File: src/rtl/writeback_ctrl.sv
`default_nettype none
// ============================================================================
// Module   : writeback_ctrl
// Brief    : Dual-lane result writeback buffer. A 4-entry FIFO of paired
//            lane results feeding two register-file write ports, with
//            zero-register filtering, same-register collision resolution,
//            flush, and a pending-write scoreboard mask.
// Revision : 1.0 - initial release
// ============================================================================
module writeback_ctrl (
  input  logic        clk,
  input  logic        rst_n,
  input  logic        flush,
  input  logic        res_valid_1,
  input  logic [4:0]  res_reg_1,
  input  logic [31:0] res_data_1,
  input  logic        res_valid_2,
  input  logic [4:0]  res_reg_2,
  input  logic [31:0] res_data_2,
  output logic        res_ready,
  output logic        write_reg_flag_1,
  output logic [4:0]  write_reg_1,
  output logic [31:0] write_data_1,
  output logic        write_reg_flag_2,
  output logic [4:0]  write_reg_2,
  output logic [31:0] write_data_2,
  output logic [31:0] pend_mask,
  output logic [2:0]  count
);

  localparam int         DEPTH      = 4;
  localparam logic [2:0] FULL_COUNT = 3'd4;

  // Entry storage, one slot per lane. Occupancy is tracked by the pointers
  // and count, so the storage itself needs no reset.
  logic        s1_vld_q  [DEPTH];
  logic [4:0]  s1_reg_q  [DEPTH];
  logic [31:0] s1_data_q [DEPTH];
  logic        s2_vld_q  [DEPTH];
  logic [4:0]  s2_reg_q  [DEPTH];
  logic [31:0] s2_data_q [DEPTH];

  logic [1:0]  wr_ptr_q, wr_ptr_d;
  logic [1:0]  rd_ptr_q, rd_ptr_d;
  logic [2:0]  count_q,  count_d;

  logic        wflag1_q, wflag1_d;
  logic [4:0]  wreg1_q,  wreg1_d;
  logic [31:0] wdata1_q, wdata1_d;
  logic        wflag2_q, wflag2_d;
  logic [4:0]  wreg2_q,  wreg2_d;
  logic [31:0] wdata2_q, wdata2_d;

  logic        lane1_ok;
  logic        lane2_ok;
  logic        enq;
  logic        deq;

  logic [DEPTH-1:0]      occupied;
  logic [DEPTH:0][31:0]  pend_chain;
  logic [31:0]           port_pend;

  // Slot admission: writes to register 0 are dropped, and when both lanes
  // target the same register only the younger lane (lane 2) is kept.
  always_comb begin
    lane2_ok = res_valid_2 && (res_reg_2 != 5'd0);
    lane1_ok = res_valid_1 && (res_reg_1 != 5'd0) &&
               !(lane2_ok && (res_reg_1 == res_reg_2));
  end

  // Ready is held low during reset so nothing is offered while the block is
  // being cleared; an entry is only allocated if at least one slot survives.
  assign res_ready = rst_n && (count_q < FULL_COUNT) && !flush;
  assign enq       = res_ready && (lane1_ok || lane2_ok);
  assign deq       = (count_q != 3'd0) && !flush;

  // Next-state: flush empties the FIFO, otherwise advance pointers/count and
  // load the head entry into the write ports on a dequeue.
  always_comb begin
    wr_ptr_d = wr_ptr_q;
    rd_ptr_d = rd_ptr_q;
    count_d  = count_q;
    wflag1_d = 1'b1;
    wreg1_d  = wreg1_q;
    wdata1_d = wdata1_q;
    wflag2_d = 1'b1;
    wreg2_d  = wreg2_q;
    wdata2_d = wdata2_q;
    if (flush) begin
      wr_ptr_d = 2'd0;
      rd_ptr_d = 2'd0;
      count_d  = 3'd0;
    end else begin
      if (enq) begin
        wr_ptr_d = wr_ptr_q + 2'd1;
      end
      if (deq) begin
        rd_ptr_d = rd_ptr_q + 2'd1;
        wflag1_d = ~s1_vld_q[rd_ptr_q];
        wreg1_d  = s1_reg_q[rd_ptr_q];
        wdata1_d = s1_data_q[rd_ptr_q];
        wflag2_d = ~s2_vld_q[rd_ptr_q];
        wreg2_d  = s2_reg_q[rd_ptr_q];
        wdata2_d = s2_data_q[rd_ptr_q];
      end
      case ({enq, deq})
        2'b10:   count_d = count_q + 3'd1;
        2'b01:   count_d = count_q - 3'd1;
        default: count_d = count_q;
      endcase
    end
  end

  // Control and write-port registers; reset clears everything and idles both
  // write enables so no buffered result is committed.
  always_ff @(posedge clk or negedge rst_n) begin
    if (!rst_n) begin
      wr_ptr_q <= 2'd0;
      rd_ptr_q <= 2'd0;
      count_q  <= 3'd0;
      wflag1_q <= 1'b1;
      wreg1_q  <= 5'd0;
      wdata1_q <= 32'd0;
      wflag2_q <= 1'b1;
      wreg2_q  <= 5'd0;
      wdata2_q <= 32'd0;
    end else begin
      wr_ptr_q <= wr_ptr_d;
      rd_ptr_q <= rd_ptr_d;
      count_q  <= count_d;
      wflag1_q <= wflag1_d;
      wreg1_q  <= wreg1_d;
      wdata1_q <= wdata1_d;
      wflag2_q <= wflag2_d;
      wreg2_q  <= wreg2_d;
      wdata2_q <= wdata2_d;
    end
  end

  // Entry write at the tail; a dropped slot is stored with its valid low.
  always_ff @(posedge clk) begin
    if (enq) begin
      s1_vld_q[wr_ptr_q]  <= lane1_ok;
      s1_reg_q[wr_ptr_q]  <= res_reg_1;
      s1_data_q[wr_ptr_q] <= res_data_1;
      s2_vld_q[wr_ptr_q]  <= lane2_ok;
      s2_reg_q[wr_ptr_q]  <= res_reg_2;
      s2_data_q[wr_ptr_q] <= res_data_2;
    end
  end

  // Per-entry pending contribution, OR-chained across the buffer. An entry
  // is live when its distance from the read pointer is below count.
  assign pend_chain[0] = '0;

  for (genvar gi = 0; gi < DEPTH; gi++) begin : g_entry
    logic [1:0]  slot_offset;
    logic [31:0] entry_pend;

    assign slot_offset  = 2'(gi) - rd_ptr_q;
    assign occupied[gi] = ({1'b0, slot_offset} < count_q);

    // Mark the destination registers of this entry's valid slots.
    always_comb begin
      entry_pend = '0;
      if (occupied[gi] && s1_vld_q[gi]) begin
        entry_pend[s1_reg_q[gi]] = 1'b1;
      end
      if (occupied[gi] && s2_vld_q[gi]) begin
        entry_pend[s2_reg_q[gi]] = 1'b1;
      end
    end

    assign pend_chain[gi+1] = pend_chain[gi] | entry_pend;
  end

  // Results sitting on an active write port are still pending until the
  // register file commits them.
  always_comb begin
    port_pend = '0;
    if (!wflag1_q) begin
      port_pend[wreg1_q] = 1'b1;
    end
    if (!wflag2_q) begin
      port_pend[wreg2_q] = 1'b1;
    end
  end

  assign pend_mask        = (pend_chain[DEPTH] | port_pend) & ~32'h1;
  assign count            = count_q;
  assign write_reg_flag_1 = wflag1_q;
  assign write_reg_1      = wreg1_q;
  assign write_data_1     = wdata1_q;
  assign write_reg_flag_2 = wflag2_q;
  assign write_reg_2      = wreg2_q;
  assign write_data_2     = wdata2_q;

endmodule
`default_nettype wire

File: config.mk
export PLATFORM = asap7
export DESIGN_NAME = writeback_ctrl
export DESIGN_NICKNAME = d
export VERILOG_FILES = /design/src/rtl/writeback_ctrl.sv
export SDC_FILE = /design/constraint.sdc
export NUM_CORES = 1
export LEC_CHECK = 0
export BUFFER_PORTS_ARGS = -buffer_cell BUFx4_ASAP7_75t_R
export CAP_MARGIN = 10
export CORE_ASPECT_RATIO = 1.4
export CORE_MARGIN = 1
export CORE_UTILIZATION = 38
export CORNER = TC
export DETAILED_ROUTE_END_ITERATION = 6
export HOLD_SLACK_MARGIN = 6.0
export MAX_ROUTING_LAYER = M5
export PLACE_DENSITY_LB_ADDON = 0.2
export RECOVER_POWER = 25
export SLEW_MARGIN = 20
export SYNTH_ARGS = -nofsm -noshare
export SYNTH_HDL_FRONTEND = slang
export SYNTH_SLANG_ARGS = --single-unit
File: constraint.sdc
# times in ps, capacitances in fF
create_clock -name clk -period 341 [get_ports clk]
set_input_delay 51.15 -clock clk [delete_from_list [all_inputs] [get_ports clk]]
set_output_delay 51.15 -clock clk [all_outputs]
set_load 2 [all_outputs]
-- Word-level counts from Yosys, hierarchy flattened
Memory sizes are Yosys's and may differ from the RTL's. A register that Yosys moved wholly into a read port is not among the register bits.
Index checks and enable logic that the tools add are counted.
- $add $sub $neg: 8
- multipliers: 0
- div/mod/pow operators: 0
- order comparisons: 25
- equality and inequality tests: 3
- shifts and indexed selects: 0
- muxes and demuxes: 42
- bitwise operators: 12
- reductions and logical operators: 40
- operators with widths (operator ; count):
    $mux W32 ; 10
    $or A32 B32 Y32 ; 9
    $lt A5 B6 Y1 const B ; 10
    $demux W1 S5 ; 10
    $ge A5 B1 Y1 const B ; 10
    $logic_and A1 B1 Y1 ; 26
    $mux W1 ; 16
    $lt A2 B3 Y1 ; 4
    $reduce_bool A5 Y1 ; 2
    $mux W2 ; 4
    $logic_not A1 Y1 ; 6
    $pmux W3 S2 ; 1
    $reduce_bool A3 Y1 ; 2
    $eq A5 B5 Y1 ; 1
    $add A2 B1 Y2 const B ; 2
    $reduce_bool A2 Y1 ; 2
    $sub A1 B2 Y2 const A ; 2
    $sub A2 B2 Y2 const A ; 2
    $add A3 B1 Y3 const B ; 1
    $lt A3 B3 Y1 const B ; 1
    $mux W3 ; 1
    $not A1 Y1 ; 3
    $sub A3 B1 Y3 const B ; 1
    $eq A2 B1 Y1 const B ; 1
    3 further kinds ; 3
- bits in registers: 9
- bits in latches: 0
- RAM bits: 304
- memory bits (read-only): 0
- input bits: 79
- output and inout port bits: 112
- word-level logic and storage cells: 141
- memories: 6
- memory list (name ; words ; bits a word ; rd ports ; clocked after Yosys merged registers in ; write ports ; RTL line ; source):
    s1_data_q ; 4 ; 32 ; 1 ; 1 ; 1 ; 38 ; logic [31:0] s1_data_q [DEPTH];
    s2_data_q ; 4 ; 32 ; 1 ; 1 ; 1 ; 41 ; logic [31:0] s2_data_q [DEPTH];
    s1_reg_q ; 4 ; 5 ; 5 ; 1 ; 1 ; 37 ; logic [4:0] s1_reg_q [DEPTH];
    s2_reg_q ; 4 ; 5 ; 5 ; 1 ; 1 ; 40 ; logic [4:0] s2_reg_q [DEPTH];
    s1_vld_q ; 4 ; 1 ; 5 ; 0 ; 1 ; 36 ; logic s1_vld_q [DEPTH];
    s2_vld_q ; 4 ; 1 ; 5 ; 0 ; 1 ; 39 ; logic s2_vld_q [DEPTH];

-- Depth between registers and ports, before layout
Gate-level depths: netlist of the first run.
An unclocked memory read counts as a cell.
- depth in word-level cells: 12
- gate-level depth with buffers: 11
- gate-level depth less buffers: 6

-- Worst setup path after synthesis of the first run
Ideal clock, no wire load.
- kind: register to output
- start point: reg rd_ptr_q[1]
- end point: out pend_mask[29]
- arrival time: 312.0 ps
- required time: 289.8 ps
- path slack: -22.2 ps
- cell stages (with the launch flop): 8
- path buffers: 1
- cells stage by stage: DFFASRHQNx1 -> BUFx6f -> NOR2x1 -> OR3x1 -> OA211x2 -> AO222x2 -> AO221x1 -> OR4x1
- longest elaborated chain between the ends: 10
- elaborated cells on any way between the ends: 32
- classes of those cells: add/sub: 4; order compare: 4; mux: 8; bitwise: 8; reduce/logical: 8
- ends and longest elaborated chain (element ; RTL line ; source):
    start: declaration ; 44 ; logic [1:0] rd_ptr_q, rd_ptr_d;
    start signal: assignment ; 129 ; rd_ptr_q <= rd_ptr_d;
    $sub A1 B2 Y2 ; 160 ; assign slot_offset = 2'(gi) - rd_ptr_q;
    $lt A2 B3 Y1 ; 161 ; assign occupied[gi] = ({1'b0, slot_offset} < count_q);
    $logic_and A1 B1 Y1 ; 166 ; if (occupied[gi] && s1_vld_q[gi]) begin
    $mux W32 ; 166 ;
    $or A32 B32 Y32 (no line) ; - ;
    $mux W32 ; 169 ; if (occupied[gi] && s2_vld_q[gi]) begin
    $or A32 B32 Y32 (2 in a row) ; 174 ; assign pend_chain[gi+1] = pend_chain[gi] | entry_pend;
    $or A32 B32 Y32 * ; 174 ;
    $or A32 B32 Y32 * ; 189 ; assign pend_mask = (pend_chain[DEPTH] | port_pend) & ~32'h1;
    end: declaration ; 27 ; output logic [31:0] pend_mask,
Every way passes the cells marked *; elsewhere a longest branch is shown, timed or not.

-- Worst setup path after layout of the first run
- start point: reg rd_ptr_q[1]
- end point: out pend_mask[2]
The elaborated chain is that of the path after synthesis.

==> impl_metrics.toml, run 1 <==
[status]
status = "finished, violations left"
violations = "setup timing"

[clock_network]
htreeDepth = 1
clock_latency_ps = 94
cts_sinks = 387
clk_pin_slew_ps = 18
cts_buffer_depth = 3
cts_buffers = 21
cts_tree = "done"
ctsRootBufferMaster = "BUFx8"

[sta]
fin_crit_sh_pct = 142
max_slew.worst_pin.slew_ps = 233
fin_ws_ps = -144
hold_violations = 0
timing.slew.headroom_pct = 27.3
finalClockSkew_ps = 8.67
drv_slew = 0
grt_setup_unrepaired = "true"
fin_crit_ps = 485
finalSetupViolations = 32
fmax_mhz = 2060

[setup_path]
start_kind = "flip-flop"
required_ps = 290
crit_path_frequent_cell = "AND2x2"
worstPathArrival_ps = 433
worst-path-buf-inv = 2
max_stage_delay_ps = 66
crit_slowest_cell = "DFFASRHQNx1"
cp_cell_sequence = "BUFx6f > AND2x2 > OR3x1 > OA211x2 > AND2x2 > OR5x1 > OR4x1 > BUFx4f"
critPathMaxFanout = 9
worstSetupPathType = "reg -> out"
cp_top_family = "simple AND/OR/NAND/NOR gates"
cp-end-kind = "output pin"

[yosys]
synth_seq_cells = 387
synth_cell_type_count = 36
synth_area_per_cell_um2 = 0.125
yosys_warnings = 1
ys_seq_area_share_pct = 41.7
synth_area_um2 = 288
synthCells = 2297

[detailed_routing]
vias = 23300
drtIter0Drc = 660
drtPass1Iterations = 4
avgRoutedWirePerCell_um = 2.79
drt_wl_total_um = 8400
drc = 0
viasPerCell = 7.73
drtAntennaViolNets = 0

[final_layout]
instances_no_fill = 3015
finalNetCount = 2839
syn_to_final_growth_pct = 20.2
drive_above_1_share_pct = 35.2
diodes = 0

[global_routing]
gr-total-overflow = 0
grt_pass1_vias = 21000
grt_max_degree = 151
gr-usage-all-layers_pct = 14.4
grt_pass1_wl_um = 12200

[floorplan]
core_um2 = 752
die_w_um = 25.3
die-area_um2 = 873
initial_core_util_pct = 38.3
die_h_um = 34.6
ios = 191
rows = 120

[pwr]
leakagePower_nw = 330
clock_power_share_pct = 21.0
netSwitchingPower_w = 0.00141
switching_share_pct = 30.9
p_int_w = 0.00315
power_frac_seq_pct = 46.8
p_per_area_nw_per_um2 = 13200
ir_worst_vdd_uv = 4550
comb_power_share_pct = 32.2
power_w = 0.00456

[place]
dp_hpwl_um = 5710
gp_congestion = 0.720
port-buffer-count = 189
dpl.cell_count = 2818

[hold_path]
min_path_type = "in -> reg"

[flow_run]
max_cap_viol_count = 0
layout make-up:
cell class,count,area (um2)
fillers,3821,406
multi-input cells,1495,145
flip-flops and latches,387,120
repair buffers,512,50.7
inverters,259,11.4
clock buffers,29,7.45
well taps,240,7.00
tie cells,84,3.67
clock inverters,9,1.30
kinds of logic (layout without fill, tap and decap cells):
kind of cell,Yosys count,after routing,share of synthesized area [%]
buffers and inverters,414,809,8.37
adder cells (fa/ha/maj),1,1,0.0456
AND/OR/NAND/NOR,806,806,24.8
flip-flops,387,387,41.7
XOR/XNOR,6,6,0.334
AO/OA/AOI/OAI,681,682,24.7
other,2,84,0.0304
through the flow:
step / setup TNS (ps) / hold slack (ps) / utilization [%] / setup WS [ps] / instance area (um2)
2_1_floorplan: -70.2 / 24.5 / - / -15.5 / 292
3_3_place_gp: -1081 / 64.5 / 42.8 / -45.3 / 322
3_5_place_dp: -1275 / 64.6 / 42.8 / -49.8 / 322
4_1_cts: -4208 / 6.68 / 45.6 / -146 / 343
5_1_grt: -4570 / 7.23 / 46.0 / -157 / 346
6_report: -4155 / 12.0 / 46.0 / -144 / 346
tightest hold or removal path, cell delays in order:
cell and delay [ps]:
BUFx2 14, BUFx4 27, OR3x1 19, OAI21x1 7
path summary, 6_finish.rpt:
kind                       slack, ps                       start  cells after the start                           end
setup / recovery                -144     rd_ptr_q[1]$_DFFE_PN0P_                      8                  pend_mask[2]
hold / removal                    12                       flush                      4          count[1]$_DFFE_PN0P_
setup reg to reg                  -1     rd_ptr_q[0]$_DFFE_PN0P_                      7  write_data_2[15]$_DFFE_PN0P_
hold reg to reg                   65  s2_data_q[1][22]$_DFFE_PP_                      2    s2_data_q[1][22]$_DFFE_PP_
max in group asynchronous        196                       rst_n                      3    write_reg_flag_2$_DFF_PN1_
min in group asynchronous         27                       rst_n                      3  write_data_2[15]$_DFFE_PN0P_
synthesized netlist by cell type, drive strengths merged:
cell type	n	area [um2]
AND2	122	10.7
AND3	146	12.8
AND4	20	2.04
AND5	1	0.117
AO21	329	28.8
AO22	25	3.28
AO221	17	2.48
AO222	28	4.90
AO32	23	2.68
AOI221	1	0.204
BUF	155	12.7
DFFASRHQN	83	31.5
DFFHQN	304	88.6
INV	259	11.4
MAJ	1	0.131
NAND2	158	13.8
NOR2	228	19.9
OA21	85	8.68
OA211	164	19.1
OA22	1	0.146
OAI21	7	0.816
OAI22	1	0.146
OR2	5	0.437
OR3	95	8.31
OR4	30	3.06
OR5	1	0.117
TIEHI	1	0.0437
TIELO	1	0.0437
XNOR2	6	0.962
routing by layer:
| layer | global-route usage [%] | vias to the layer above | routed length [um] |
|---|---|---|---|
| M1 | - | 8719 | - |
| M2 | 23.9 | 12700 | 3020 |
| M3 | 24.1 | 1554 | 4210 |
| M4 | 1.85 | 307 | 699 |
| M5 | 3.55 | 0 | 466 |
| M6 | - | 0 | 0 |
| M7 | - | - | 0 |
power by group through the flow:
stage	sequential [W]	clock, W	combinational [W]
after floorplan	0.00216	0	0.00100
after global placement	0.00217	0	0.00140
after detailed placement	0.00218	0	0.00141
after CTS	0.00213	0.000974	0.00145
after global routing	0.00215	0.00101	0.00154
final	0.00213	0.000957	0.00147
flip-flops by register name, summed over array words and instances (netlist names):
register and flops:
wr_ptr_q 2, count 3, s2_vld_q 4, write_reg_flag_1 1
s2_reg_q 20, s2_data_q 128, write_reg_1 5, rd_ptr_q 2
s1_data_q 128, s1_reg_q 20, write_data_2 32, write_reg_2 5
write_data_1 32, s1_vld_q 4, write_reg_flag_2 1
layout by cell type (no fill, tap or decap), drive strengths merged:
cell and n:
DFFASRHQN 83, BUF 541, DFFHQN 304, AO32 23
AO21 329, AND2 122, OA211 165, OA21 85
AOI221 1, OA22 1, AND3 146, MAJ 1
AO22 25, OR4 30, OR5 1, AND5 1
OAI22 1, NOR2 228, TIEHI 83, AND4 20
INV 266, XNOR2 6, NAND2 158, CKINVDC 2
TIELO 1, OAI21 7, AO221 17, OR2 5
OR3 95, AO222 28
what timing repair did:
item	4_1_cts	5_1_grt
hold buffers	141	0
hold endpoints to repair	331	0
resized for setup	21	17
pin swaps	7	10
setup buffers	8	2
cloned	1	6
endpoints found under the setup margin	57	89
Power figures use the tool's default switching activity.
==> run 2: changes to the inputs <==
--- a/config.mk
+++ b/config.mk
@@ -5,6 +5,7 @@
 export SDC_FILE = /design/constraint.sdc
 export NUM_CORES = 1
 export LEC_CHECK = 0
+export ABC_AREA = 1
 export BUFFER_PORTS_ARGS = -buffer_cell BUFx4_ASAP7_75t_R
 export CAP_MARGIN = 10
 export CORE_ASPECT_RATIO = 1.4
==> run 2 against run 1 <==
Compared with the run above: largest power group is now combinational logic; final area grew 7.8%; maximum frequency up 6.5%; non-clock buffer count is 24 higher; the run still ends with setup timing unresolved; highest routed layer unchanged; utilization increased by 0.26 points.
==> impl_metrics.toml, run 2 <==
[yosys]
synth_area_leaders = "DFFHQNx1, DFFASRHQNx1, NOR2x1"
synth.most_common_cell = "NOR2x1"
synth_top_area_share_pct = 28.6
synth_cell_type_count = 35
yosys_warnings = 1
ys_dominant_reg_cell = "DFFHQNx1"
synth_area_um2 = 310
yosys.area.top_type = "DFFHQNx1"
synth_area_per_cell_um2 = 0.130
synth_seq_cells = 387
synth_common_cells = "NOR2x1, DFFHQNx1, INVx1, OA21x2, NAND2x1"
synthCells = 2382
ys_seq_area_share_pct = 38.8
synthArstFlopShare_pct = 21.4

[detailed_routing]
drtIter0Drc = 482
viasPerCell = 7.45
drtPass1Iterations = 4
avgRoutedWirePerCell_um = 2.76
drc = 0
drtAntennaViolNets = 0
drt_wl_total_um = 8670
vias = 23400

[sta]
fin_ws_ps = -114
fin_crit_sh_pct = 133
fin_crit_ps = 455
finalClockSkew_ps = 9.28
drv_slew = 0
hold_violations = 0
max_slew.worst_pin.slew_ps = 290
finalSetupViolations = 31
hold_slack_ps = 10.3
fmax_mhz = 2200
timing.slew.headroom_pct = 9.32
grt_setup_unrepaired = "true"

[pwr]
leakagePower_nw = 340
power_w = 0.00595
p_per_area_nw_per_um2 = 15900
ir_worst_vdd_uv = 5360

[final_layout]
num-fill-cells = 4069
fin_util_pct = 46.3
layout_commonest_cell = "NOR2x1"
diodes = 0
mostFrequentLayoutCells = "NOR2x1, DFFHQNx1, OA21x2"
finalNetCount = 2959
top_regs = "s1_data_q (128), s2_data_q (128)"
multi_input_area_um2 = 170
drive_above_1_share_pct = 30.9
syn_to_final_growth_pct = 20.5
register_area_um2 = 120

[setup_path]
start_kind = "flip-flop"
cp-end-kind = "output pin"
required_ps = 290
reg2reg_from = "rd_ptr_q[0]$_DFFE_PN0P_"
worstSetupPathType = "reg -> out"
cp-startpoint = "rd_ptr_q[0]$_DFFE_PN0P_"
worstPathArrival_ps = 404
critPathMaxFanout = 7

[flow_run]
max_cap_viol_count = 0

[clock_network]
ctsRootBufferMaster = "BUFx8"
clk_pin_slew_ps = 18
clock_latency_ps = 93
cts_tree = "done"
cts_sinks = 387
htreeDepth = 1
cts_buffer_depth = 3
cts_buffers = 20

[global_routing]
gr-usage-all-layers_pct = 14.4
grt_max_degree = 78
grt_pass1_vias = 21700
grt_pass1_wl_um = 12800
gr-total-overflow = 0

[floorplan]
die_h_um = 35.8
ios = 191
core_um2 = 806
die-area_um2 = 935
rows = 124
initial_core_util_pct = 38.4
die_w_um = 26.1

[place]
dp_hpwl_um = 6410
gp_congestion = 0.813
port-buffer-count = 189

[status]
status = "finished, violations left"
violations = "setup timing"

[hold_path]
hp-start = "res_data_1[6]"
min_path_type = "in -> reg"
-- run 2: cell types whose count changed after synthesis, sizes merged, moves of 63 or more --
| cell | before | now |
|---|---|---|
| AND2 | 122 | 17 |
| AND3 | 146 | 70 |
| AO21 | 329 | 201 |
| AOI21 | 0 | 151 |
| AOI22 | 0 | 82 |
| NAND2 | 158 | 221 |
| NAND3 | 0 | 72 |
| NOR2 | 228 | 329 |
| OA21 | 85 | 242 |
| OA211 | 164 | 1 |
| OAI21 | 7 | 82 |
| OR3 | 95 | 32 |
-- run 2: cell type report --
cell class	instances	share of cell area, %
inverters	252	3.02
clock buffers	29	2.02
multi-input cells	1599	45.5
repair buffers	536	14.2
tie cells	84	0.985
well taps	248	1.94
flip-flops and latches	387	32.2
clock inverters	7	0.172
-- run 2: power by group --
group	total [W]	switching [W]	internal, W
Clock	0.000944	0.000471	0.000473
Sequential	0.00218	0.000265	0.00192
Combinational	0.00282	0.00148	0.00134
Total	0.00595	0.00222	0.00373
-- run 2: cells by family after synthesis --
logic type | synth area share [%]
xor gates and xnor gates | 0.311
other | 0.0282
buffers and inverters | 7.40
and+or+nand+nor | 23.8
DFF | 38.8
AOI/OAI and AO/OA | 29.7
-- run 2: final timing paths --
path	endpoint	cells after the start	slack (ps)
min in group asynchronous	write_data_1[20]$_DFFE_PN0P_	4	56
min	s1_data_q[0][6]$_DFFE_PP_	4	10
max in group asynchronous	write_data_2[12]$_DFFE_PN0P_	5	71
min reg2reg	s1_data_q[1][18]$_DFFE_PP_	1	51
max reg2reg	write_data_2[11]$_DFFE_PN0P_	7	11
max	pend_mask[10]	12	-114
-- run 2: through the flow --
stage | TNS [ps] | std cells | setup WS (ps) | cell area [um2]
after floorplan | 0 | 2464 | 9.47 | 313
after global routing | -3809 | 3142 | -127 | 373
after detailed placement | -614 | 2925 | -31.6 | 347
after CTS | -3270 | 3126 | -111 | 371
after global placement | -569 | 2925 | -27.9 | 347
final | -3317 | 3142 | -114 | 373
-- run 2: worst max-delay path, cell delays in order, from the launching register on --
cell and delay (ps):
DFFASRHQNx1 66, BUFx6f 29, NOR2x2 15, NAND2x1 15, AOI21x1 18, BUFx6f 25
BUFx6f 20, NAND2x2 11, BUFx6f 22, OAI21x1 20, NOR3x1 23, NAND3x1 19
BUFx4f 22
-- run 2: repair_timing --
item | in CTS | in global routing
hold buffers | 144 | 6
gates cloned | 1 | 0
resized for setup | 69 | 21
pin swaps | 48 | 44
endpoints found under the setup margin | 31 | 48
setup buffers | 21 | 10
hold endpoints to repair | 277 | 8
-- run 2: layer usage --
metal  track usage (%)  routed length (um)  up-vias
M7                   -                   0        -
M6                   -                   0        0
M5                3.26                 427        0
M4                1.39                 574      201
M3                25.2                4610     1211
M2                23.1                3060    13200
M1                   -                   -     8844
==> run 3: changes to the inputs <==
--- a/config.mk
+++ b/config.mk
@@ -6,7 +6,7 @@
 export NUM_CORES = 1
 export LEC_CHECK = 0
 export ABC_AREA = 1
-export BUFFER_PORTS_ARGS = -buffer_cell BUFx4_ASAP7_75t_R
+export BUFFER_PORTS_ARGS = -buffer_cell BUFx2_ASAP7_75t_R
 export CAP_MARGIN = 10
 export CORE_ASPECT_RATIO = 1.4
 export CORE_MARGIN = 1
==> run 3 against run 2 <==
Compared with the run above: the flow still finishes with violations (setup timing); flip-flop and latch count did not move; register-to-register slack got worse by 11 ps; global-route usage fell by 0.22 points; die area did not move; first-iteration DRC count fell by 32%; worst setup slack got worse by 4.9 ps; clock skew rose by 0.98 ps; critical endpoint is now pend_mask[11]; highest routed layer unchanged.
==> impl_metrics.toml, run 3 (same netlist as run 2, synthesis figures left out) <==
[setup_path]
worstPathArrival_ps = 409
cp_cell_sequence = "BUFx3 > NOR2x2 > NOR2x2 > AOI21x1 > BUFx6f > BUFx12f > NAND3x1 > NAND3x1 > NOR2x1 > NAND3x1 > BUFx3"
cp-end-kind = "output pin"
worst-path-buf-inv = 4
critPathMaxFanout = 8
crit_path_frequent_cell = "NAND3x1"
reg2reg_depth = 11
start_kind = "flip-flop"
max_stage_delay_ps = 79
crit_slowest_cell = "DFFASRHQNx1"
cp_top_family = "simple AND/OR/NAND/NOR gates"
worstSetupPathType = "reg -> out"
critical_path_depth = 11
required_ps = 290

[pwr]
comb_power_share_pct = 45.4
power_frac_seq_pct = 37.0
leakagePower_nw = 333
switching_share_pct = 37.6
netSwitchingPower_w = 0.00222
ir_worst_vdd_uv = 4860
p_int_w = 0.00369
clock_power_share_pct = 17.5
p_per_area_nw_per_um2 = 16000

[clock_network]
clock_latency_ps = 93
cts_buffers = 21
ctsRootBufferMaster = "BUFx8"
htreeDepth = 1
clk_pin_slew_ps = 20
cts_buffer_depth = 3
cts_tree = "done"
cts_sinks = 387

[sta]
fin_crit_sh_pct = 135
grt_setup_unrepaired = "true"
fin_ws_ps = -119
fmax_mhz = 2180
drv_slew = 0
fin_crit_ps = 460
finalClockSkew_ps = 10.3
max_slew.worst_pin.slew_ps = 237
finalSetupViolations = 31
timing.slew.headroom_pct = 26.0
hold_violations = 0
final.setup.tns_ps = -3419
hold_slack_ps = 13.1

[detailed_routing]
viasPerCell = 7.43
drtPass1Iterations = 7
drtIter0Drc = 326
avgRoutedWirePerCell_um = 2.78
drtAntennaViolNets = 0
vias = 23200
drt_wl_total_um = 8700
drc = 0

[floorplan]
die-area_um2 = 935
rows = 124
initial_core_util_pct = 38.4
die_w_um = 26.1
core_um2 = 806
die_h_um = 35.8
ios = 191

[global_routing]
grt_max_degree = 73
grt_pass1_vias = 21500
gr-usage-all-layers_pct = 14.1
gr-total-overflow = 0
grt_pass1_wl_um = 12700

[status]
violations = "setup timing"
status = "finished, violations left"

[final_layout]
num-fill-cells = 4101
finalNetCount = 2940
mostFrequentLayoutCells = "NOR2x1, DFFHQNx1, BUFx2"
layout_commonest_cell = "NOR2x1"
top_regs = "s1_data_q (128), s2_data_q (128)"
syn_to_final_growth_pct = 19.0
final_area_um2 = 368
diodes = 0
drive_above_1_share_pct = 30.5

[hold_path]
min_path_type = "in -> reg"
whs_path_depth = 5

[place]
preCtsSetupSlack_ps = -32.7
gp_congestion = 0.768
placed_cell_area_um2 = 340
port-buffer-count = 189
dp_hpwl_um = 6430

[flow_run]
max_cap_viol_count = 0
run 3: cell types whose count changed in the layout (fill, tap and decap cells not counted), moves of 4 or more:
cell,previous run,this run
BUFx2,155,297
BUFx24,0,4
BUFx12f,2,9
NOR2x1,320,325
BUFx6f,75,58
NOR2x2,9,4
NAND2x1,211,203
BUFx4f,29,4
NAND2x2,10,18
BUFx4,163,2
BUFx3,113,144
run 3: metal layers:
metal / GRT usage [%] / vias to the layer above / wire length (um) / part of all wire, %
M7: - / - / 0 / 0
M6: - / 0 / 0 / 0
M5: 2.57 / 0 / 346 / 4.0
M4: 1.46 / 198 / 596 / 6.9
M3: 24.9 / 1215 / 4640 / 53
M2: 23.3 / 13000 / 3120 / 36
M1: - / 8804 / - / -
run 3: what timing repair did:
| item | in CTS | in global routing |
|---|---|---|
| setup buffers | 16 | 11 |
| cloned | 2 | 5 |
| pin swaps | 52 | 45 |
| hold endpoints to repair | 257 | 0 |
| hold buffers | 132 | 0 |
| setup endpoints to repair | 71 | 58 |
| resized for setup | 69 | 45 |
run 3: path summary, 6_finish.rpt:
check,slack (ps),to,startpoint
max reg2reg,0.07,s2_data_q[1][16]$_DFFE_PP_,count[2]$_DFFE_PN0P_
min in group asynchronous,34,write_data_1[19]$_DFFE_PN0P_,rst_n
max in group asynchronous,66,write_reg_flag_1$_DFF_PN1_,rst_n
max,-119,pend_mask[11],count[1]$_DFFE_PN0P_
min,13,s2_data_q[1][8]$_DFFE_PP_,res_data_2[8]
min reg2reg,51,s2_data_q[1][23]$_DFFE_PP_,s2_data_q[1][23]$_DFFE_PP_
run 3: cell type report:
cell class,count,area (um2),share of cell area [%]
clock inverter,7,0.729,0.198
timing repair buffer,516,46.7,12.7
tap,248,7.23,1.96
tie,84,3.67,0.997
clock buffer,30,8.65,2.35
multi-input combinational,1599,170,46.1
sequential,387,120,32.6
inverter,252,11.3,3.07
run 3: power by group through the flow:
stage               Sequential [W]  Clock [W]  Combinational, W
finish                     0.00219    0.00104           0.00269
global route               0.00221    0.00109           0.00280
CTS                        0.00219    0.00105           0.00267
detailed placement         0.00224          0           0.00254
global placement           0.00223          0           0.00253
floorplan                  0.00220          0           0.00199
run 3: stage by stage:
| stage | std cells | util, % | total power (W) |
|---|---|---|---|
| global route | 3123 | 45.7 | 0.00610 |
| CTS | 3107 | 45.2 | 0.00592 |
| finish | 3123 | 45.7 | 0.00591 |
| detailed placement | 2921 | 42.2 | 0.00478 |
| floorplan | 2464 | - | 0.00419 |
| global placement | 2921 | 42.2 | 0.00476 |
run 3: worst min-delay path: stages:
cell and delay (ps):
BUFx2 15, BUFx2 17, BUFx2 19, NOR2x1 11, AOI21x1 8
